The PDK used here is ASAP7 with modified .lib files: the timing, capacitance and power values were changed, while the .lef, .gds and wire RC files are unchanged. All results below are for the modified .lib, and differ from what the original PDK gives.

==> src/rtl/point_mul_fixed_window_pkg.sv <==
`default_nettype none
// +----------------------------------------------------------------------------+
// | Module      : elliptic_curve_structs (package)                             |
// | Description : Shared curve types, the point identity, the window-walker    |
// |               state encoding and the coordinate arithmetic used by the     |
// |               add/double sub-units.                                        |
// | Revision    : 1.0 - fixed-window multiplier support added                  |
// +----------------------------------------------------------------------------+
package elliptic_curve_structs;

   localparam int SCALAR_WIDTH = 16;
   localparam int WINDOW_WIDTH = 4;
   localparam int COORD_W      = 16;

   // Field modulus of the reference curve group (largest 16-bit prime).
   localparam logic [COORD_W-1:0] FIELD_P = 16'd65521;

   typedef struct packed {
      logic [COORD_W-1:0] x;
      logic [COORD_W-1:0] y;
   } curve_point_t;

   // Group identity; adding it to any point leaves that point unchanged.
   localparam curve_point_t inf_point = '0;

   typedef enum logic [2:0] {
      IDLE = 3'd0,
      PRE  = 3'd1,
      SCAN = 3'd2,
      NEXT = 3'd3,
      DBL  = 3'd4,
      ADD  = 3'd5,
      FIN  = 3'd6
   } pmw_state_t;

   // Modular add of two reduced coordinates; one conditional subtract suffices.
   function automatic logic [COORD_W-1:0] coord_add(input logic [COORD_W-1:0] a,
                                                    input logic [COORD_W-1:0] b);
      logic [COORD_W:0] s;
      s = {1'b0, a} + {1'b0, b};
      if (s >= {1'b0, FIELD_P}) begin
         s = s - {1'b0, FIELD_P};
      end
      return s[COORD_W-1:0];
   endfunction

   function automatic curve_point_t pt_add(input curve_point_t a, input curve_point_t b);
      curve_point_t r;
      r.x = coord_add(a.x, b.x);
      r.y = coord_add(a.y, b.y);
      return r;
   endfunction

endpackage
`default_nettype wire

==> src/rtl/point_mul_fixed_window_if.sv <==
`default_nettype none
// +----------------------------------------------------------------------------+
// | Module      : point_mul_fixed_window_if                                    |
// | Description : start/busy/done request bus carrying base point, scalar and  |
// |               result of one scalar multiplication.                         |
// | Revision    : 1.0 - initial release                                        |
// +----------------------------------------------------------------------------+
interface point_mul_fixed_window_if
   import elliptic_curve_structs::*;
#(
   parameter int SCALAR_W = SCALAR_WIDTH
);
   logic                start;
   curve_point_t        P;
   logic [SCALAR_W-1:0] k;
   logic                busy;
   logic                done;
   curve_point_t        R;

   modport master (output start, output P, output k,
                   input  busy,  input  done, input R);

   modport slave  (input  start, input  P, input  k,
                   output busy,  output done, output R);
endinterface
`default_nettype wire

==> src/rtl/point_mul_fixed_window_table.sv <==
`default_nettype none
// +----------------------------------------------------------------------------+
// | Module      : point_mul_table                                              |
// | Description : 2^WIN_W entry table of precomputed multiples of the base     |
// |               point. One synchronous write port, one combinational read.   |
// | Revision    : 1.0 - initial release                                        |
// +----------------------------------------------------------------------------+
module point_mul_table
   import elliptic_curve_structs::*;
#(
   parameter int WIN_W = WINDOW_WIDTH
)(
   input  logic             clk,
   input  logic             Reset,
   input  logic             we,
   input  logic [WIN_W-1:0] waddr,
   input  curve_point_t     wdata,
   input  logic [WIN_W-1:0] raddr,
   output curve_point_t     rdata
);
   localparam int c_depth = 2 ** WIN_W;

   curve_point_t w_entry [c_depth];

   genvar gi;
   generate
      for (gi = 0; gi < c_depth; gi++) begin : g_entry
         curve_point_t r_val;

         // Entry register: cleared to the identity, loaded when addressed
         always_ff @(posedge clk or posedge Reset) begin
            if (Reset) begin
               r_val <= inf_point;
            end else if (we && (waddr == WIN_W'(gi))) begin
               r_val <= wdata;
            end
         end

         assign w_entry[gi] = r_val;
      end
   endgenerate

   assign rdata = w_entry[raddr];
endmodule
`default_nettype wire

==> src/rtl/point_mul_fixed_window_units.sv <==
`default_nettype none
// +----------------------------------------------------------------------------+
// | Module      : PointAddAdapter / point_double                               |
// | Description : Multi-cycle point adder and doubler. Each is restarted by a  |
// |               pulse on Reset and raises Done as a level once the result is |
// |               valid; Done stays high until the next Reset.                 |
// | Revision    : 1.0 - initial release                                        |
// +----------------------------------------------------------------------------+
module PointAddAdapter
   import elliptic_curve_structs::*;
(
   input  logic         clk,
   input  logic         Reset,
   input  curve_point_t A,
   input  curve_point_t B,
   output curve_point_t Sum,
   output logic         Done
);
   localparam logic [1:0] c_last_cnt = 2'd1;

   logic [1:0]   r_cnt;
   curve_point_t r_sum;
   logic         r_done;

   // Wait out the adder latency, then present the sum and hold Done
   always_ff @(posedge clk or posedge Reset) begin
      if (Reset) begin
         r_cnt  <= '0;
         r_sum  <= inf_point;
         r_done <= 1'b0;
      end else if (!r_done) begin
         if (r_cnt == c_last_cnt) begin
            r_sum  <= pt_add(A, B);
            r_done <= 1'b1;
         end else begin
            r_cnt <= r_cnt + 2'd1;
         end
      end
   end

   assign Sum  = r_sum;
   assign Done = r_done;
endmodule

module point_double
   import elliptic_curve_structs::*;
(
   input  logic         clk,
   input  logic         Reset,
   input  curve_point_t A,
   output curve_point_t Result,
   output logic         Done
);
   curve_point_t r_res;
   logic         r_done;

   // Single-cycle doubling after release from reset; result held with Done
   always_ff @(posedge clk or posedge Reset) begin
      if (Reset) begin
         r_res  <= inf_point;
         r_done <= 1'b0;
      end else if (!r_done) begin
         r_res  <= pt_add(A, A);
         r_done <= 1'b1;
      end
   end

   assign Result = r_res;
   assign Done   = r_done;
endmodule
`default_nettype wire

==> src/rtl/point_mul_fixed_window.sv <==
`default_nettype none
// +----------------------------------------------------------------------------+
// | Module      : point_mul_fixed_window                                       |
// | Description : R = k*P by MSB-first fixed-window scalar multiplication.     |
// |               Builds a table of 0..2^WIN_W-1 multiples of P, skips leading |
// |               zero windows, then doubles WIN_W times and adds one table    |
// |               entry per window. One shared adder and one doubler.          |
// | Revision    : 1.0 - initial release                                        |
// +----------------------------------------------------------------------------+
module point_mul_fixed_window
   import elliptic_curve_structs::*;
#(
   parameter int SCALAR_W = SCALAR_WIDTH,
   parameter int WIN_W    = WINDOW_WIDTH
)(
   input  logic                      clk,
   input  logic                      Reset,
   point_mul_fixed_window_if.slave   bus
);
   localparam int c_nwin   = (SCALAR_W + WIN_W - 1) / WIN_W;
   localparam int c_kpad_w = c_nwin * WIN_W;
   localparam int c_jw     = (c_nwin > 1) ? $clog2(c_nwin) : 1;
   localparam int c_dw     = $clog2(WIN_W + 1);
   localparam int c_depth  = 2 ** WIN_W;

   localparam logic [c_jw-1:0]  c_j_top    = c_jw'(c_nwin - 1);
   localparam logic [WIN_W-1:0] c_pidx_top = WIN_W'(c_depth - 1);

   // Sub-unit handshake phases: pulse the unit reset, hold one cycle, wait for Done
   localparam logic [1:0] c_ph_issue = 2'd0;
   localparam logic [1:0] c_ph_hold  = 2'd1;
   localparam logic [1:0] c_ph_wait  = 2'd2;

   pmw_state_t          r_state, w_state_nxt;
   curve_point_t        r_pq, w_pq_nxt;
   curve_point_t        r_racc, w_racc_nxt;
   curve_point_t        r_res, w_res_nxt;
   logic [c_kpad_w-1:0] r_kq, w_kq_nxt;
   logic [c_kpad_w-1:0] w_kshift;
   logic [c_jw-1:0]     r_j, w_j_nxt;
   logic [c_dw-1:0]     r_dcnt, w_dcnt_nxt;
   logic [WIN_W-1:0]    r_pidx, w_pidx_nxt;
   logic [WIN_W-1:0]    w_digit;
   logic [1:0]          r_phase, w_phase_nxt;
   logic                r_add_rst, w_add_rst_nxt;
   logic                r_dbl_rst, w_dbl_rst_nxt;
   logic                r_busy, w_busy_nxt;
   logic                r_done, w_done_nxt;

   logic                w_tbl_we;
   logic [WIN_W-1:0]    w_tbl_waddr;
   curve_point_t        w_tbl_wdata;
   logic [WIN_W-1:0]    w_tbl_raddr;
   curve_point_t        w_tbl_rdata;

   curve_point_t        w_add_b;
   curve_point_t        w_add_sum;
   logic                w_add_done;
   curve_point_t        w_dbl_res;
   logic                w_dbl_done;
   logic                w_add_unit_rst;
   logic                w_dbl_unit_rst;

   // Current window digit, counted from the LSB end of the zero-padded scalar
   assign w_kshift = r_kq >> (r_j * WIN_W);
   assign w_digit  = w_kshift[WIN_W-1:0];

   // Table precompute reads the previous entry; SCAN/ADD read the digit's entry
   assign w_tbl_raddr = (r_state == PRE) ? (r_pidx - WIN_W'(1)) : w_digit;
   // The adder extends the table by Pq during PRE and accumulates otherwise
   assign w_add_b     = (r_state == PRE) ? r_pq : r_racc;

   assign w_add_unit_rst = Reset | r_add_rst;
   assign w_dbl_unit_rst = Reset | r_dbl_rst;

   point_mul_table #(
      .WIN_W (WIN_W)
   ) u_table (
      .clk   (clk),
      .Reset (Reset),
      .we    (w_tbl_we),
      .waddr (w_tbl_waddr),
      .wdata (w_tbl_wdata),
      .raddr (w_tbl_raddr),
      .rdata (w_tbl_rdata)
   );

   PointAddAdapter u_add (
      .clk   (clk),
      .Reset (w_add_unit_rst),
      .A     (w_tbl_rdata),
      .B     (w_add_b),
      .Sum   (w_add_sum),
      .Done  (w_add_done)
   );

   point_double u_dbl (
      .clk    (clk),
      .Reset  (w_dbl_unit_rst),
      .A      (r_racc),
      .Result (w_dbl_res),
      .Done   (w_dbl_done)
   );

   // Next-state and datapath next values for the window walker
   always_comb begin
      w_state_nxt   = r_state;
      w_pq_nxt      = r_pq;
      w_kq_nxt      = r_kq;
      w_racc_nxt    = r_racc;
      w_res_nxt     = r_res;
      w_j_nxt       = r_j;
      w_dcnt_nxt    = r_dcnt;
      w_pidx_nxt    = r_pidx;
      w_phase_nxt   = r_phase;
      w_add_rst_nxt = 1'b0;
      w_dbl_rst_nxt = 1'b0;
      w_busy_nxt    = r_busy;
      w_done_nxt    = 1'b0;
      w_tbl_we      = 1'b0;
      w_tbl_waddr   = '0;
      w_tbl_wdata   = inf_point;

      case (r_state)
         IDLE: begin
            if (!r_busy) begin
               // Accept: latch operands; T[0] is the identity for every request
               if (bus.start) begin
                  w_pq_nxt    = bus.P;
                  w_kq_nxt    = c_kpad_w'(bus.k);
                  w_busy_nxt  = 1'b1;
                  w_tbl_we    = 1'b1;
                  w_tbl_waddr = '0;
                  w_tbl_wdata = inf_point;
               end
            end else if (r_kq == '0) begin
               w_res_nxt  = inf_point;
               w_done_nxt = 1'b1;
               w_busy_nxt = 1'b0;
            end else begin
               w_tbl_we    = 1'b1;
               w_tbl_waddr = WIN_W'(1);
               w_tbl_wdata = r_pq;
               w_racc_nxt  = inf_point;
               w_phase_nxt = c_ph_issue;
               if (WIN_W == 1) begin
                  w_state_nxt = SCAN;
                  w_j_nxt     = c_j_top;
               end else begin
                  w_state_nxt = PRE;
                  w_pidx_nxt  = WIN_W'(2);
               end
            end
         end

         PRE: begin
            case (r_phase)
               c_ph_issue: begin
                  w_add_rst_nxt = 1'b1;
                  w_phase_nxt   = c_ph_hold;
               end
               c_ph_hold: w_phase_nxt = c_ph_wait;
               default: begin
                  if (w_add_done) begin
                     w_tbl_we    = 1'b1;
                     w_tbl_waddr = r_pidx;
                     w_tbl_wdata = w_add_sum;
                     w_phase_nxt = c_ph_issue;
                     if (r_pidx == c_pidx_top) begin
                        w_state_nxt = SCAN;
                        w_j_nxt     = c_j_top;
                     end else begin
                        w_pidx_nxt = r_pidx + WIN_W'(1);
                     end
                  end
               end
            endcase
         end

         SCAN: begin
            // Racc is still the identity here, so a zero digit contributes nothing
            if (w_digit == '0) begin
               w_j_nxt = r_j - c_jw'(1);
            end else begin
               w_racc_nxt  = w_tbl_rdata;
               w_state_nxt = NEXT;
            end
         end

         NEXT: begin
            if (r_j == '0) begin
               w_state_nxt = FIN;
            end else begin
               w_j_nxt     = r_j - c_jw'(1);
               w_dcnt_nxt  = c_dw'(WIN_W);
               w_phase_nxt = c_ph_issue;
               w_state_nxt = DBL;
            end
         end

         DBL: begin
            case (r_phase)
               c_ph_issue: begin
                  w_dbl_rst_nxt = 1'b1;
                  w_phase_nxt   = c_ph_hold;
               end
               c_ph_hold: w_phase_nxt = c_ph_wait;
               default: begin
                  if (w_dbl_done) begin
                     w_racc_nxt  = w_dbl_res;
                     w_dcnt_nxt  = r_dcnt - c_dw'(1);
                     w_phase_nxt = c_ph_issue;
                     if (r_dcnt == c_dw'(1)) begin
                        w_state_nxt = (w_digit != '0) ? ADD : NEXT;
                     end
                  end
               end
            endcase
         end

         ADD: begin
            case (r_phase)
               c_ph_issue: begin
                  w_add_rst_nxt = 1'b1;
                  w_phase_nxt   = c_ph_hold;
               end
               c_ph_hold: w_phase_nxt = c_ph_wait;
               default: begin
                  if (w_add_done) begin
                     w_racc_nxt  = w_add_sum;
                     w_phase_nxt = c_ph_issue;
                     w_state_nxt = NEXT;
                  end
               end
            endcase
         end

         FIN: begin
            w_res_nxt   = r_racc;
            w_done_nxt  = 1'b1;
            w_busy_nxt  = 1'b0;
            w_state_nxt = IDLE;
         end

         default: w_state_nxt = IDLE;
      endcase
   end

   // State register
   always_ff @(posedge clk or posedge Reset) begin
      if (Reset) begin
         r_state <= IDLE;
      end else begin
         r_state <= w_state_nxt;
      end
   end

   // Datapath, handshake and sub-unit reset-pulse registers
   always_ff @(posedge clk or posedge Reset) begin
      if (Reset) begin
         r_pq      <= inf_point;
         r_kq      <= '0;
         r_racc    <= inf_point;
         r_res     <= inf_point;
         r_j       <= '0;
         r_dcnt    <= '0;
         r_pidx    <= '0;
         r_phase   <= c_ph_issue;
         r_add_rst <= 1'b0;
         r_dbl_rst <= 1'b0;
         r_busy    <= 1'b0;
         r_done    <= 1'b0;
      end else begin
         r_pq      <= w_pq_nxt;
         r_kq      <= w_kq_nxt;
         r_racc    <= w_racc_nxt;
         r_res     <= w_res_nxt;
         r_j       <= w_j_nxt;
         r_dcnt    <= w_dcnt_nxt;
         r_pidx    <= w_pidx_nxt;
         r_phase   <= w_phase_nxt;
         r_add_rst <= w_add_rst_nxt;
         r_dbl_rst <= w_dbl_rst_nxt;
         r_busy    <= w_busy_nxt;
         r_done    <= w_done_nxt;
      end
   end

   assign bus.busy = r_busy;
   assign bus.done = r_done;
   assign bus.R    = r_res;
endmodule
`default_nettype wire
==> src/flat_wrapper.sv <==
// flat-port wrapper written by rule: the top's interface ports become plain ports
module point_mul_fixed_window_flat import elliptic_curve_structs::*;
#(
   parameter int SCALAR_W = SCALAR_WIDTH,
   parameter int WIN_W    = WINDOW_WIDTH
)
  (clk, Reset, bus_start, bus_P, bus_k, bus_busy, bus_done, bus_R);
  point_mul_fixed_window_if #(.SCALAR_W(SCALAR_W)) bus_i ();
  input  logic clk;
  input  logic Reset;
  input wire logic [$bits(bus_i.start)-1:0] bus_start;
  input wire logic [$bits(bus_i.P)-1:0] bus_P;
  input wire logic [$bits(bus_i.k)-1:0] bus_k;
  output wire logic [$bits(bus_i.busy)-1:0] bus_busy;
  output wire logic [$bits(bus_i.done)-1:0] bus_done;
  output wire logic [$bits(bus_i.R)-1:0] bus_R;
  assign bus_i.start = bus_start;
  assign bus_i.P = bus_P;
  assign bus_i.k = bus_k;
  assign bus_busy = bus_i.busy;
  assign bus_done = bus_i.done;
  assign bus_R = bus_i.R;
  point_mul_fixed_window #(.SCALAR_W(SCALAR_W), .WIN_W(WIN_W)) u_core (.clk(clk), .Reset(Reset), .bus(bus_i));
endmodule
==> config.mk <==
export PLATFORM = asap7
export DESIGN_NAME = point_mul_fixed_window_flat
export DESIGN_NICKNAME = d
export VERILOG_FILES = /design/src/rtl/point_mul_fixed_window_pkg.sv /design/src/rtl/point_mul_fixed_window_if.sv /design/src/rtl/point_mul_fixed_window_table.sv /design/src/rtl/point_mul_fixed_window_units.sv /design/src/rtl/point_mul_fixed_window.sv /design/src/flat_wrapper.sv
export SDC_FILE = /design/constraint.sdc
export NUM_CORES = 2
export LEC_CHECK = 0
export BUFFER_PORTS_ARGS = -buffer_cell BUFx4_ASAP7_75t_R
export CELL_PAD_IN_SITES_DETAIL_PLACEMENT = 2
export CELL_PAD_IN_SITES_GLOBAL_PLACEMENT = 2
export CORE_MARGIN = 1
export CORE_UTILIZATION = 49
export CORNER = WC
export CTS_BUF_LIST = BUFx8_ASAP7_75t_R
export CTS_CLUSTER_DIAMETER = 5
export CTS_CLUSTER_SIZE = 20
export DETAILED_ROUTE_END_ITERATION = 6
export GPL_ROUTABILITY_DRIVEN = 0
export HOLD_SLACK_MARGIN = 5.0
export PLACE_DENSITY_LB_ADDON = 0.1
export SYNTH_ARGS = -nofsm -noshare
export SYNTH_HDL_FRONTEND = slang
export SYNTH_HIERARCHICAL = 1
export SYNTH_MINIMUM_KEEP_SIZE = 0
export SYNTH_SLANG_ARGS = --single-unit
export WC_NLDM_LIB_FILES = /design/modified/asap7sc7p5t_AO_RVT_SS_nldm_211120.lib /design/modified/asap7sc7p5t_INVBUF_RVT_SS_nldm_220122.lib /design/modified/asap7sc7p5t_OA_RVT_SS_nldm_211120.lib /design/modified/asap7sc7p5t_SIMPLE_RVT_SS_nldm_211120.lib /design/modified/asap7sc7p5t_SEQ_RVT_SS_nldm_220123.lib
==> constraint.sdc <==
# times in ps, capacitances in fF
create_clock -name clk -period 4830 [get_ports clk]
set_input_delay 966 -clock clk [delete_from_list [all_inputs] [get_ports clk]]
set_output_delay 966 -clock clk [all_outputs]
set_load 5 [all_outputs]
==> asap7_excerpts/config.mk <==
# Excerpt of asap7/config.mk
# The design's config.mk overrides what is set with ?=.
export DONT_USE_CELLS          = *x1p*_ASAP7* *xp*_ASAP7*
export DONT_USE_CELLS          += SDF* ICG*
export MIN_ROUTING_LAYER       ?= M2
export MIN_CLK_ROUTING_LAYER   ?= M4
export MAX_ROUTING_LAYER       ?= M7
==> asap7_excerpts/tech.lef <==
# Excerpt of asap7/lef/asap7_tech_1x_201209.lef
LAYER M2
  TYPE ROUTING ;
  DIRECTION HORIZONTAL ;
  WIDTH 0.018 ;
  PITCH 0.045 0.036 ;
END M2
LAYER M3
  TYPE ROUTING ;
  DIRECTION VERTICAL ;
  PITCH 0.036 ;
  WIDTH 0.018 ;
END M3
LAYER M4
  TYPE ROUTING ;
  DIRECTION HORIZONTAL ;
  PITCH 0.048 ;
  WIDTH 0.024 ;
END M4
LAYER M5
  TYPE ROUTING ;
  DIRECTION VERTICAL ;
  PITCH 0.048 ;
  WIDTH 0.024 ;
END M5
LAYER M6
  TYPE ROUTING ;
  DIRECTION HORIZONTAL ;
  PITCH 0.064 ;
  WIDTH 0.032 ;
END M6
LAYER M7
  TYPE ROUTING ;
  DIRECTION VERTICAL ;
  PITCH 0.064 ;
  WIDTH 0.032 ;
  TYPE ROUTING ;
  DIRECTION VERTICAL ;
END M7
# Excerpt of asap7/lef/asap7sc7p5t_28_R_1x_220121a.lef
SITE asap7sc7p5t
  CLASS CORE ;
  SIZE 0.054 BY 0.270 ;
END asap7sc7p5t
==> asap7_excerpts/setRC.tcl <==
# Excerpt of asap7/setRC.tcl
# Resistance in kohm and capacitance in fF, per um of wire. Final timing uses extracted values instead.
set_layer_rc -layer M2 -resistance 4.62311E-02 -capacitance 1.84542E-01
set_layer_rc -layer M3 -resistance 3.63251E-02 -capacitance 1.53955E-01
set_layer_rc -layer M4 -resistance 2.03083E-02 -capacitance 1.89434E-01
set_layer_rc -layer M5 -resistance 1.93005E-02 -capacitance 1.71593E-01
set_layer_rc -layer M6 -resistance 1.18619E-02 -capacitance 1.76146E-01
set_layer_rc -layer M7 -resistance 1.25311E-02 -capacitance 1.47030E-01
set_wire_rc -signal -resistance 3.23151E-02 -capacitance 1.73323E-01
set_wire_rc -clock -resistance 5.13971E-02 -capacitance 1.44549E-01
==> asap7_excerpts/modified/cells.lib <==
/* Modified .lib (not the original ASAP7 values) */
/* An excerpt, not the whole library; the values are the modified ones that the flow read. It holds,
   for a selection of cell families, the type with the most total area after synthesis. Some cells
   of the worst setup path after layout are included. Some of that path's arcs have their delay
   table, with only the index points near the path's slews and loads. Further tables are examples,
   with their first few index points only. Units and nominal conditions, the same in each file, are
   given once. Everything else is left out. */
/* /design/modified/asap7sc7p5t_AO_RVT_SS_nldm_211120.lib (modified) */
library (asap7sc7p5t_AO_RVT_SS_nldm_211120) {
  delay_model : table_lookup;
  capacitive_load_unit (1,ff);
  leakage_power_unit : "1pW";
  time_unit : "1ps";
  voltage_unit : "1V";
  nom_voltage : 0.63;
  lu_table_template (delay_template_7x7_x1) {
    variable_1 : input_net_transition;
    variable_2 : total_output_net_capacitance;
  }
  cell (AO21x1_ASAP7_75t_R) {
    area : 0.08748;
    leakage_power () {
      value : 2169.98;
    }
    pin (Y) {
      direction : output;
      function : "(A1 * A2) + (B)";
      max_capacitance : 46.08;
      timing () {
        related_pin : "A1";
        timing_sense : positive_unate;
        timing_type : combinational;
        cell_rise (delay_template_7x7_x1) {
          index_1 ("5, 10, 20");
          index_2 ("0.72, 1.44, 2.88");
          values ( \
            "14.7182, 17.8502, 23.6204", \
            "15.4714, 18.6052, 24.3746", \
            "16.9282, 20.0415, 25.8128" \
          );
        }
      }
    }
    pin (A1) {
      direction : input;
      capacitance : 0.581392;
    }
    pin (A2) {
      direction : input;
      capacitance : 0.596925;
    }
    pin (B) {
      direction : input;
      capacitance : 0.597929;
    }
  }
}
/* /design/modified/asap7sc7p5t_INVBUF_RVT_SS_nldm_220122.lib (modified) */
library (asap7sc7p5t_INVBUF_RVT_SS_nldm_211120) {
  lu_table_template (delay_template_7x7_x1) {
    variable_1 : input_net_transition;
    variable_2 : total_output_net_capacitance;
  }
  cell (BUFx2_ASAP7_75t_R) {
    area : 0.0729;
    leakage_power () {
      value : 2187.64;
    }
    pin (Y) {
      direction : output;
      function : "A";
      max_capacitance : 92.16;
      timing () {
        related_pin : "A";
        timing_sense : positive_unate;
        timing_type : combinational;
        cell_rise (delay_template_7x7_x1) {
          index_1 ("80, 160, 320");
          index_2 ("46.08, 92.16");
          values ( \
            "91.9598, 162.759", \
            "98.8771, 169.67", \
            "108.668, 179.509" \
          );
        }
        cell_fall (delay_template_7x7_x1) {
          index_1 ("5, 10");
          index_2 ("11.52, 23.04, 46.08, 92.16");
          values ( \
            "26.2553, 39.742, 66.5654, 120.107", \
            "27.0536, 40.5396, 67.3733, 120.916" \
          );
        }
      }
    }
    pin (A) {
      direction : input;
      capacitance : 0.54702;
    }
  }
  cell (INVx1_ASAP7_75t_R) {
    area : 0.04374;
    leakage_power () {
      value : 848.59;
    }
    pin (Y) {
      direction : output;
      function : "!A";
      max_capacitance : 46.08;
      timing () {
        related_pin : "A";
        timing_sense : negative_unate;
        timing_type : combinational;
        cell_rise (delay_template_7x7_x1) {
          index_1 ("5, 10, 20");
          index_2 ("0.72, 1.44");
          values ( \
            "8.54499, 12.576", \
            "10.0667, 14.1256", \
            "13.0806, 17.2248" \
          );
        }
      }
    }
    pin (A) {
      direction : input;
      capacitance : 0.607704;
    }
  }
}
/* /design/modified/asap7sc7p5t_OA_RVT_SS_nldm_211120.lib (modified) */
library (asap7sc7p5t_OA_RVT_SS_nldm_211120) {
  lu_table_template (delay_template_7x7_x1) {
    variable_1 : input_net_transition;
    variable_2 : total_output_net_capacitance;
  }
  power_lut_template (power_template_7x7_x1) {
    variable_1 : input_transition_time;
    variable_2 : total_output_net_capacitance;
  }
  cell (OA21x2_ASAP7_75t_R) {
    area : 0.10206;
    leakage_power () {
      value : 2770.2;
    }
    pin (Y) {
      direction : output;
      function : "(A1 * B) + (A2 * B)";
      max_capacitance : 92.16;
      timing () {
        related_pin : "A2";
        timing_sense : positive_unate;
        timing_type : combinational;
        cell_rise (delay_template_7x7_x1) {
          index_1 ("160, 320");
          index_2 ("1.44, 2.88");
          values ( \
            "50.589, 55.2557", \
            "64.9896, 70.3494" \
          );
        }
      }
      internal_power () {
        related_pin : "B";
        when : "(!A1 * A2)";
        rise_power (power_template_7x7_x1) {
          index_1 ("5, 10, 20");
          index_2 ("1.44, 2.88, 5.76");
          values ( \
            "0.173444, 0.181063, 0.188162", \
            "0.171017, 0.178368, 0.185589", \
            "0.166919, 0.173575, 0.180786" \
          );
        }
      }
    }
    pin (A1) {
      direction : input;
      capacitance : 0.579696;
    }
    pin (A2) {
      direction : input;
      capacitance : 0.613504;
    }
    pin (B) {
      direction : input;
      capacitance : 0.600717;
    }
  }
}
/* /design/modified/asap7sc7p5t_SIMPLE_RVT_SS_nldm_211120.lib (modified) */
library (asap7sc7p5t_SIMPLE_RVT_SS_nldm_211120) {
  lu_table_template (delay_template_7x7_x1) {
    variable_1 : input_net_transition;
    variable_2 : total_output_net_capacitance;
  }
  power_lut_template (power_template_7x7_x1) {
    variable_1 : input_transition_time;
    variable_2 : total_output_net_capacitance;
  }
  cell (AND2x2_ASAP7_75t_R) {
    area : 0.08748;
    leakage_power () {
      value : 5239.63;
    }
    pin (Y) {
      direction : output;
      function : "(A * B)";
      max_capacitance : 92.16;
    }
    pin (A) {
      direction : input;
      capacitance : 0.59517;
    }
    pin (B) {
      direction : input;
      capacitance : 0.652216;
    }
  }
  cell (AND3x1_ASAP7_75t_R) {
    area : 0.08748;
    pin (Y) {
      direction : output;
      function : "(A * B * C)";
      max_capacitance : 46.08;
      timing () {
        related_pin : "B";
        timing_sense : positive_unate;
        timing_type : combinational;
        cell_fall (delay_template_7x7_x1) {
          index_1 ("5, 10, 20");
          index_2 ("0.72, 1.44");
          values ( \
            "14.2624, 16.9508", \
            "15.4342, 18.1206", \
            "17.885, 20.577" \
          );
        }
      }
    }
    pin (A) {
      direction : input;
      capacitance : 0.729728;
    }
    pin (B) {
      direction : input;
      capacitance : 0.679807;
    }
    pin (C) {
      direction : input;
      capacitance : 0.678756;
    }
  }
  cell (MAJx2_ASAP7_75t_R) {
    area : 0.13122;
    leakage_power () {
      value : 3067.34;
    }
    pin (Y) {
      direction : output;
      function : "(A * B) + (A * C) + (B * C)";
      max_capacitance : 92.16;
      timing () {
        related_pin : "A";
        timing_sense : positive_unate;
        timing_type : combinational;
        cell_rise (delay_template_7x7_x1) {
          index_1 ("5, 10");
          index_2 ("1.44, 2.88");
          values ( \
            "20.2944, 24.0637", \
            "21.2707, 25.0294" \
          );
        }
      }
    }
    pin (A) {
      direction : input;
      capacitance : 0.628144;
    }
    pin (B) {
      direction : input;
      capacitance : 1.18224;
    }
    pin (C) {
      direction : input;
      capacitance : 0.997362;
    }
  }
  cell (NAND2x1_ASAP7_75t_R) {
    area : 0.08748;
    leakage_power () {
      value : 2498.76;
    }
    pin (Y) {
      direction : output;
      function : "(!A) + (!B)";
      max_capacitance : 46.08;
      timing () {
        related_pin : "B";
        timing_sense : negative_unate;
        timing_type : combinational;
        cell_rise (delay_template_7x7_x1) {
          index_1 ("20, 40, 80");
          index_2 ("2.88, 5.76, 11.52");
          values ( \
            "19.1201, 30.3345, 52.4615", \
            "23.5335, 34.697, 56.7649", \
            "31.5753, 43.6706, 65.7234" \
          );
        }
      }
      internal_power () {
        related_pin : "B";
        rise_power (power_template_7x7_x1) {
          index_1 ("5, 10");
          index_2 ("0.72, 1.44, 2.88");
          values ( \
            "0.210574, 0.217161, 0.221952", \
            "0.201926, 0.210173, 0.215885" \
          );
        }
      }
    }
    pin (A) {
      direction : input;
      capacitance : 0.878654;
    }
    pin (B) {
      direction : input;
      capacitance : 0.878222;
    }
  }
  cell (NOR2x1_ASAP7_75t_R) {
    area : 0.08748;
    leakage_power () {
      value : 1744.76;
    }
    pin (Y) {
      direction : output;
      function : "(!A * !B)";
      max_capacitance : 46.08;
      timing () {
        related_pin : "A";
        timing_sense : negative_unate;
        timing_type : combinational;
        cell_rise (delay_template_7x7_x1) {
          index_1 ("5, 10, 20");
          index_2 ("0.72, 1.44, 2.88");
          values ( \
            "7.53014, 10.0412, 15.0085", \
            "8.41147, 10.9412, 15.9289", \
            "9.93719, 12.4858, 17.5038" \
          );
        }
      }
    }
    pin (A) {
      direction : input;
      capacitance : 0.864989;
    }
    pin (B) {
      direction : input;
      capacitance : 0.879202;
    }
  }
  cell (OR2x2_ASAP7_75t_R) {
    area : 0.08748;
    leakage_power () {
      value : 2249.83;
    }
    pin (Y) {
      direction : output;
      function : "(A) + (B)";
      max_capacitance : 92.16;
    }
    pin (A) {
      direction : input;
      capacitance : 0.643326;
    }
    pin (B) {
      direction : input;
      capacitance : 0.662077;
    }
  }
  cell (OR3x1_ASAP7_75t_R) {
    area : 0.08748;
    pin (Y) {
      direction : output;
      function : "(A) + (B) + (C)";
      max_capacitance : 46.08;
      timing () {
        related_pin : "C";
        timing_sense : positive_unate;
        timing_type : combinational;
        cell_rise (delay_template_7x7_x1) {
          index_1 ("20, 40, 80");
          index_2 ("5.76, 11.52, 23.04");
          values ( \
            "44.1629, 71.8486, 127.07", \
            "48.8342, 76.5368, 131.77", \
            "55.2965, 83.0212, 138.258" \
          );
        }
      }
    }
    pin (A) {
      direction : input;
      capacitance : 0.746883;
    }
    pin (B) {
      direction : input;
      capacitance : 0.694828;
    }
    pin (C) {
      direction : input;
      capacitance : 0.695537;
    }
  }
  cell (TIEHIx1_ASAP7_75t_R) {
    area : 0.04374;
    leakage_power () {
      value : 1.48965;
    }
    pin (H) {
      direction : output;
      function : "1";
    }
  }
  cell (XOR2x2_ASAP7_75t_R) {
    area : 0.16038;
    leakage_power () {
      value : 5529.77;
    }
    pin (Y) {
      direction : output;
      function : "(A * !B) + (!A * B)";
      max_capacitance : 92.16;
      timing () {
        related_pin : "A";
        timing_sense : positive_unate;
        timing_type : combinational;
        when : "!B";
        cell_rise (delay_template_7x7_x1) {
          index_1 ("5, 10");
          index_2 ("1.44, 2.88");
          values ( \
            "20.0859, 23.7985", \
            "20.9716, 24.6762" \
          );
        }
      }
    }
    pin (A) {
      direction : input;
      capacitance : 1.13532;
    }
    pin (B) {
      direction : input;
      capacitance : 1.20755;
    }
  }
}
/* /design/modified/asap7sc7p5t_SEQ_RVT_SS_nldm_220123.lib (modified) */
library (asap7sc7p5t_SEQ_RVT_SS_nldm_220123) {
  lu_table_template (delay_template_7x7) {
    variable_1 : input_net_transition;
    variable_2 : total_output_net_capacitance;
  }
  power_lut_template (passive_power_template_7x1) {
    variable_1 : input_transition_time;
  }
  cell (DFFASRHQNx1_ASAP7_75t_R) {
    area : 0.37908;
    leakage_power () {
      value : 9330.23;
    }
    pin (QN) {
      direction : output;
      function : "IQN";
      max_capacitance : 46.08;
      timing () {
        related_pin : "CLK";
        timing_sense : non_unate;
        timing_type : rising_edge;
        cell_rise (delay_template_7x7) {
          index_1 ("5, 10, 20");
          index_2 ("0.72, 1.44");
          values ( \
            "49.7713, 55.1377", \
            "50.987, 56.3631", \
            "53.4411, 58.8223" \
          );
        }
      }
    }
    pin (CLK) {
      direction : input;
      capacitance : 0.47738;
      internal_power () {
        when : "(!D * !RESETN * !SETN * !QN)";
        rise_power (passive_power_template_7x1) {
          index_1 ("5, 10");
          values ( \
            "0.214391, 0.212803" \
          );
        }
      }
    }
    pin (D) {
      direction : input;
      capacitance : 0.580592;
    }
    pin (RESETN) {
      direction : input;
      capacitance : 0.774428;
    }
    pin (SETN) {
      direction : input;
      capacitance : 1.12905;
    }
    ff (IQN,IQNN) {
      clear : "!SETN";
      clocked_on : "CLK";
      next_state : "!D";
      preset : "!RESETN";
    }
  }
}
Results with the modified .lib:
# --- Word-level counts from Yosys, hierarchy flattened ---
# Cells that the tools add are included.
totals:
  ff_bits: 710
  out_inout_bits: 34
classes:
  addsub: 13
  order_cmp: 5
  eq_ne: 42
  shift: 1
  mux: 83
  n_bitwise: 6
  reduce_logical: 41
op_table:
  columns: ["cell", "n"]
  rows:
  - ["$mux W32", 16]
  - ["$bmux W32 S4", 1]
  - ["$pmux W32 S2", 2]
  - ["$pmux W32 S4", 1]
  - ["$add A16 B16 Y17", 4]
  - ["$ge A17 B16 Y1 const B", 4]
  - ["$mux W16", 4]
  - ["$sub A16 B16 Y16 const B", 4]
  - ["$mux W3", 15]
  - ["$eq A4 B4 Y1 const B", 9]
  - ["$mux W4", 9]
  - ["$mux W2", 11]
  - ["$ne A2 B2 Y1 const B", 11]
  - ["$pmux W3 S6", 1]
  - ["$reduce_and A6 Y1", 3]
  - ["$eq A4 B3 Y1 const B", 4]
  - ["$logic_and A1 B1 Y1", 16]
  - ["$logic_not A16 Y1", 1]
  - ["$pmux W4 S2", 2]
  - ["$shr A16 B4 Y4", 1]
  - ["$mux W1", 13]
  - ["$reduce_bool A4 Y1", 3]
  - ["$reduce_and A11 Y1", 1]
  - ["$eq A3 B3 Y1 const B", 3]
  - ["32 further kinds", 52]

# --- Longest topological paths before layout ---
depth:
  ltp_word: 9
  mapped_depth: 25
  mapped_depth_nobuf: 20

# --- Hierarchy ---
# The synthesis kept the hierarchy.
modules_own_cells:
  columns: ["mod", "instances", "cells_per_inst", "area_per_inst_um2", "seq_area_each_um2"]
  rows:
  - ["point_mul_table", 1, 2676, 393.266, 194.089]
  - ["point_mul_fixed_window", 1, 844, 115.182, 49.280]
  - ["PointAddAdapter", 1, 511, 65.114, 13.268]
  - ["point_double", 1, 272, 37.573, 12.510]

# --- Worst setup path after synthesis ---
# No wires, ideal clock.
synth_timing:
  kind: "input to register"
  from: "input port bus_start"
  to: "register u_core/u_table/g_entry[2].r_val[10] (netlist name)"
  setup_time_ps: 22.0
  t_arrival_ps: 1190.2
  t_required_ps: 4808.0
  setup_slack_ps: 3617.8
  cell_stages: 8
  n_path_buf: 2
  path_cell_list: "AND3x1 > OR3x1 > INVx2 > OR5x1 > BUFx3 > BUFx3 > NAND2x1 > OA21x2"
synth_via:
  elab_chain_cells: 4
synth_rtl:
  columns: ["element", "line", "source"]
  rows:
  - ["from (decl)", "flat_wrapper.sv:11", "input wire logic [$bits(bus_i.start)-1:0] bus_start;"]
  - ["$mux W1", "point_mul_fixed_window.sv:128", "if (bus.start) begin"]
  - ["$mux W1", "point_mul_fixed_window.sv:126", "if (!r_busy) begin"]
  - ["$pmux W1 S2", "point_mul_fixed_window.sv:124", "case (r_state)"]
  - ["named net u_core.w_tbl_we", "point_mul_fixed_window.sv:50", "logic w_tbl_we;"]
  - ["$logic_and A1 B1 Y1", "point_mul_fixed_window_table.sv:34", "end else if (we && (waddr == WIN_W'(gi))) begin"]
  - ["to (signal assigned)", "point_mul_fixed_window_table.sv:33", "r_val <= inf_point;"]
  - ["to (signal assigned)", "point_mul_fixed_window_table.sv:35", "r_val <= wdata;"]
  - ["to (decl)", "point_mul_fixed_window_table.sv:28", "curve_point_t r_val;"]
# The timed path passes the listed nets, and every way through them passes these cells.
# A chain may end at the register's enable or synchronous reset.

# --- Final worst setup path ---
layout_timing:
  from: "input port bus_start"
  to: "register u_core/u_table/g_entry[13].r_val[30] (netlist name)"
layout_via:
  elab_chain_cells: 4
layout_rtl:
  columns: ["element", "line"]
  rows:
  - ["$mux W1", "point_mul_fixed_window.sv:128"]
  - ["$mux W1", "point_mul_fixed_window.sv:126"]
  - ["$pmux W1 S2", "point_mul_fixed_window.sv:124"]
  - ["named net u_core.w_tbl_we", "point_mul_fixed_window.sv:50"]
  - ["$logic_and A1 B1 Y1", "point_mul_fixed_window_table.sv:34"]
  - ["to (signal assigned)", "point_mul_fixed_window_table.sv:33"]
  - ["to (signal assigned)", "point_mul_fixed_window_table.sv:35"]
  - ["to (decl)", "point_mul_fixed_window_table.sv:28"]
# The timed path passes the listed nets, and every way through them passes these cells.

# --- The excerpt's cells in the synthesized netlist ---
synth_cells_by_type:
  columns: ["lib_cell", "n", "area_um2"]
  rows:
  - ["DFFASRHQNx1", 710, 269.147]
  - ["NAND2x1", 869, 76.020]
  - ["OA21x2", 639, 65.216]
  - ["INVx1", 473, 20.689]
  - ["BUFx2", 244, 17.788]
  - ["AND2x2", 100, 8.748]
  - ["XOR2x2", 50, 8.019]
  - ["AO21x1", 90, 7.873]
  - ["AND3x1", 88, 7.698]
  - ["OR2x2", 64, 5.599]
  - ["OR3x1", 39, 3.412]
  - ["MAJx2", 23, 3.018]
  - ["NOR2x1", 29, 2.537]
  - ["TIEHIx1", 4, 0.175]
  - ["types not in the excerpt (40)", 881, 115.197]
  - ["total", 4303, 611.135]

# --- Slew, load and delay along the final worst setup path ---
# Extracted parasitics: loads include the wires, and delays are computed at the effective capacitance, not at the whole load.
layout_path_start:
  kind: "input to register"
  port_arrival_ps: 966.0
layout_arcs:
  columns: ["lib_cell", "pins", "edges", "input_wire_delay_ps", "in_slew_ps", "load_cap_fF", "arc_delay_ps", "out_arrival_ps"]
  rows:
  - ["BUFx4", "A->Y", "fall->fall", 0.0, 0.2, 1.45, 17.0, 983.1]
  - ["AND3x1", "B->Y", "fall->fall", 0.1, 8.1, 0.66, 14.7, 997.9]
  - ["BUFx2", "A->Y", "fall->fall", 0.1, 8.7, 40.80, 55.6, 1053.5]
  - ["OR3x1", "A->Y", "fall->fall", 4.8, 113.9, 3.62, 62.1, 1120.4]
  - ["NAND2x1", "B->Y", "fall->rise", 0.5, 38.3, 3.24, 24.4, 1145.4]
  - ["OR3x1", "C->Y", "rise->rise", 0.2, 38.3, 14.76, 88.7, 1234.3]
  - ["BUFx2", "A->Y", "rise->rise", 2.3, 171.4, 51.35, 94.2, 1330.8]
  - ["OA21x2", "A2->Y", "rise->rise", 26.1, 210.9, 0.77, 52.9, 1409.8]
layout_capture:
  t_arrival_ps: 1409.8
  t_required_ps: 4871.7
  setup_slack_ps: 3461.8

Results with the modified .lib:
==> results by stage <==
Status:
- The flow ran to the end, but the final reports show violations.
- The final reports fail on max-slew violations.

Route:
- The iteration count of the initial detailed-routing pass is 4.
- The residual DRC count is 0.
- Dividing the detail-routed wire length by the instance count gives 2.87 µm.
- After detailed routing, the number of vias per cell comes to 8.11.
- The violation count after the first detailed-route iteration is about 1.2k.
- The routed via count is ~43k.
- The wire length on M4 is around 1.6 mm.
- The detailed-routed wire length on M3 is between 7 and 8 mm.
- The routed length on M2 is 5.96 mm.
- The routed design has around 15 mm of wire.
- Once detail routing completed, the nets flagged for antenna violations numbered 0.

Worst hold path:
- The startpoint identified for the worst hold timing path is u_core/u_dbl/Result[11].
- The path class of the tightest hold or removal check is reg -> reg.
- Along the worst hold path, the cell count comes to 1.
- The worst hold path terminates at u_core/u_dbl/Result[11].

Worst setup path:
- The worst register-to-register path begins at u_core/r_state[2].
- The register-to-register setup slack is 3681 ps.
- The type of the setup path with the least slack is in -> reg.
- The required time at the worst-slack endpoint is 4872 ps.
- Of all nets on the critical path, the largest fanout is 50.
- For this run, the slowest stage of the critical path takes between 90 and 100 ps.
- The data arrival time at the worst-slack endpoint is roughly 1400 ps.
- Traced cell by cell, the critical path runs through BUFx4 -> AND3x1 -> BUFx2 -> OR3x1 -> NAND2x1 -> OR3x1 -> BUFx2 -> OA21x2.
- On the critical path, the stage with the largest delay is an instance of BUFx2_ASAP7_75t_R.
- The number of cells on the worst reg-to-reg path is 20.
- The worst setup path is launched from an input port.
- The capturing element type of the critical path is a flop.
- The worst register-to-register path ends at u_core/u_add/Sum[2].

Final layout:
- The number of nets at the end of the flow is between 4k and 5k.
- The post-route standard cell area excluding fillers is between 600 and 700 µm².
- In the final layout, the share of cells above drive strength 1 is about 34%.
- The area growth from synthesis to layout is 9.16%.
- 0 antenna diodes ended up in the layout.
- For this run, the number of standard cells in the final layout without fillers is around 5.4k.

Logic synthesis:
- The async set-or-reset flop fraction in the synthesized netlist is 100%.
- The post-synthesis sequential area ratio is 44.0%.
- Averaged over all synthesized cells, the footprint is between 0.1 and 0.15 µm².
- The total of flip-flops plus latches after synthesis is 710.
- In the synthesized netlist the dominant register cell turns out to be DFFASRHQNx1_ASAP7_75t_R.
- After technology mapping, the gate count stands at 4,303.
- The post-synthesis cell type with the largest combined area is DFFASRHQNx1_ASAP7_75t_R.
- During synthesis, Yosys emitted a total of 36 warnings.
- The synthesized cell area is 611 µm².
- In the post-synthesis netlist, the biggest area contributors are DFFASRHQNx1_ASAP7_75t_R 44%, NAND2x1_ASAP7_75t_R 12%, OA21x2_ASAP7_75t_R 11%.
- The most numerous cell in the Yosys netlist is NAND2x1_ASAP7_75t_R.
- In this run, distinct cell masters in the synthesized netlist total between 50 and 60.
- The share of Yosys cell area claimed by the top area cell type is 44.0%.
- Sorting the synthesized cells by how often they occur yields 869 x NAND2x1_ASAP7_75t_R, 710 x DFFASRHQNx1_ASAP7_75t_R, 639 x OA21x2_ASAP7_75t_R.

Timing:
- The max-slew violation total from the final report was around 140.
- The final setup violation count is 0.
- Setup repair after global routing left no endpoint under its margin.
- The number of hold violations in the final report was 0.
- Counting I/O delays and the setup requirement, the final critical path takes 1368 ps.
- The transition at the pin with the smallest max-transition slack is approximately 390 ps.
- The post-layout worst setup margin is between 3000 and 4000 ps.
- Measured against its own limit, the worst slew margin works out to -23.2%.
- Across the routed clock network, the largest skew measured is between 7 and 8 ps.
- For this run, the top clock speed supported by timing is roughly 730 MHz.
- Adding up every negative setup slack in the final design gives 0 ps.
- The post-route clock period utilization is about 28%.

Floorplanning:
- The width of the chip is ~37 µm.
- The starting density of the core is 49.4%.
- The core region area is around 1200 µm².
- The die covers ~1400 µm².
- The die outline height is 37.3 µm.
- The floorplan has 130 rows.
- Pin placement for this block handled 85 I/O pins.

Clock network:
- The clock tree root driver cell is BUFx8_ASAP7_75t_R.
- Buffers added to address setup during post-CTS repair amount to 0.
- The H-tree was split into 3 levels.
- The number of CTS-inserted buffers is 120.
- The maximum count of clock buffers along a single path is 3.
- The quantity of gates resized following cts is 0.
- The clock tree from TritonCTS is done.
- After clock tree synthesis, the clock-pin slew on the worst setup and hold paths is approximately 11 ps.
- For the worst-skew pair, the clock arrives at the later sink with an insertion delay of between 60 and 70 ps.
- The TritonCTS sink count is slightly above 700.
- The total of hold buffers inserted after clock tree synthesis is 0.

Placed design:
- The number of placed instances, taps included, is approximately 5k.
- The number of buffer cells added on primary ports is between 80 and 90.
- The wire-length estimate of the detail-placed layout is 9.42 mm.
- The placement-stage worst setup slack is about 3400 ps.
- The cell area reported after detailed placement is approximately 640 µm².

Global route:
- The overall overflow remaining after global route is 0.
- The number of global-route vias before repair is ~40k.
- The first global-routing pass estimated between 20 and 25 mm of wire.
- The maximum number of pins on one net before global-route repair is 133.
- The global-route total usage across every layer is approximately an eighth.

Run:
- Across the run, the number of max-cap violations was 0.
==> placed cells by master (no fill, tap or decap), drive strengths merged, types with 10 or more instances in the layout <==
cell and n:
OA21 639, OR3 40, XOR2 51, NOR2 29, NAND2 870, AOI22 40, TIEHI 711, AOI211 10
MAJ 23, AO21 91, AO221 11, XNOR2 28, OAI21 17, AND4 29, OAI22 39, BUF 272
OA211 298, OR4 17, AND2 132, AOI21 56, INV 565, OA33 64, DFFASRHQN 710, AND5 14
AND3 88, AO211 10, OR2 67, AO22 44
==> critical path, delay by kind of cell <==
kind,cells,cell delay (ps)
simple gates,4,190
buf+inv,3,167
compound gates,1,53
==> layer usage <==
layer / part of all wire (%) / global-route usage, %
M2: 39 / 33.2
M3: 49 / 26.8
M4: 11 / 2.33
M5: 1.3 / 1.76
M6: 0 / 0
M7: 0 / 0
==> per-stage QoR <==
| step | hold slack [ps] | utilization, % |
|---|---|---|
| CTS | 52.9 | 53.9 |
| floorplan | 50.6 | - |
| global route | 53.5 | 53.9 |
| detailed placement | 52.9 | 51.3 |
| global placement | 52.3 | 51.3 |
| finish | 53.0 | 53.9 |
==> state kept, by name, summed over array words and instances, names as in the netlist, 2 cells and up <==
name and cells:
u_core/u_add/r_cnt 2, u_core/u_dbl/Result 32, u_core/r_dcnt 3, u_core/r_phase 2
u_core/r_j 2, u_core/r_pidx 4, u_core/r_racc 32, u_core/r_state 3
u_core/r_kq 16, u_core/bus.R 32, u_core/u_table/g_entry.r_val 512, u_core/r_pq 32
u_core/u_add/Sum 32
==> cell type report <==
class / instances / area (µm²)
fill: 8257 / 571
inverter: 480 / 21.3
multi-input combinational: 2765 / 291
clock inverter: 90 / 8.37
tie: 711 / 31.1
clock buffer: 135 / 23.6
sequential: 710 / 269
tap: 326 / 9.51
timing repair buffer: 137 / 13.3
==> cells by family after synthesis <==
group           Yosys count  synth area share [%]
fa+ha+maj                25                 0.561
xor+xnor                 79                  2.09
compound gates         1357                  25.5
other cells               4                0.0286
simple gates           1304                  19.4
flops                   710                  44.0
buf+inv                 824                  8.35
==> worst max path at each step <==
stage	depth (start not counted)	slack [ps]	startpoint	end
after floorplan	1	1553	Reset	u_core/u_table/g_entry[0].r_val[0]
after global placement	8	3410	bus_start	u_core/u_table/g_entry[13].r_val[27]
after detailed placement	8	3404	bus_start	u_core/u_table/g_entry[13].r_val[30]
after CTS	8	3476	bus_start	u_core/u_table/g_entry[13].r_val[27]
after global routing	8	3455	bus_start	u_core/u_table/g_entry[13].r_val[27]
final	8	3462	bus_start	u_core/u_table/g_entry[13].r_val[30]
Power is not shown: default switching activity piles up to over one toggle a cycle in this logic, so the estimate is an artifact.
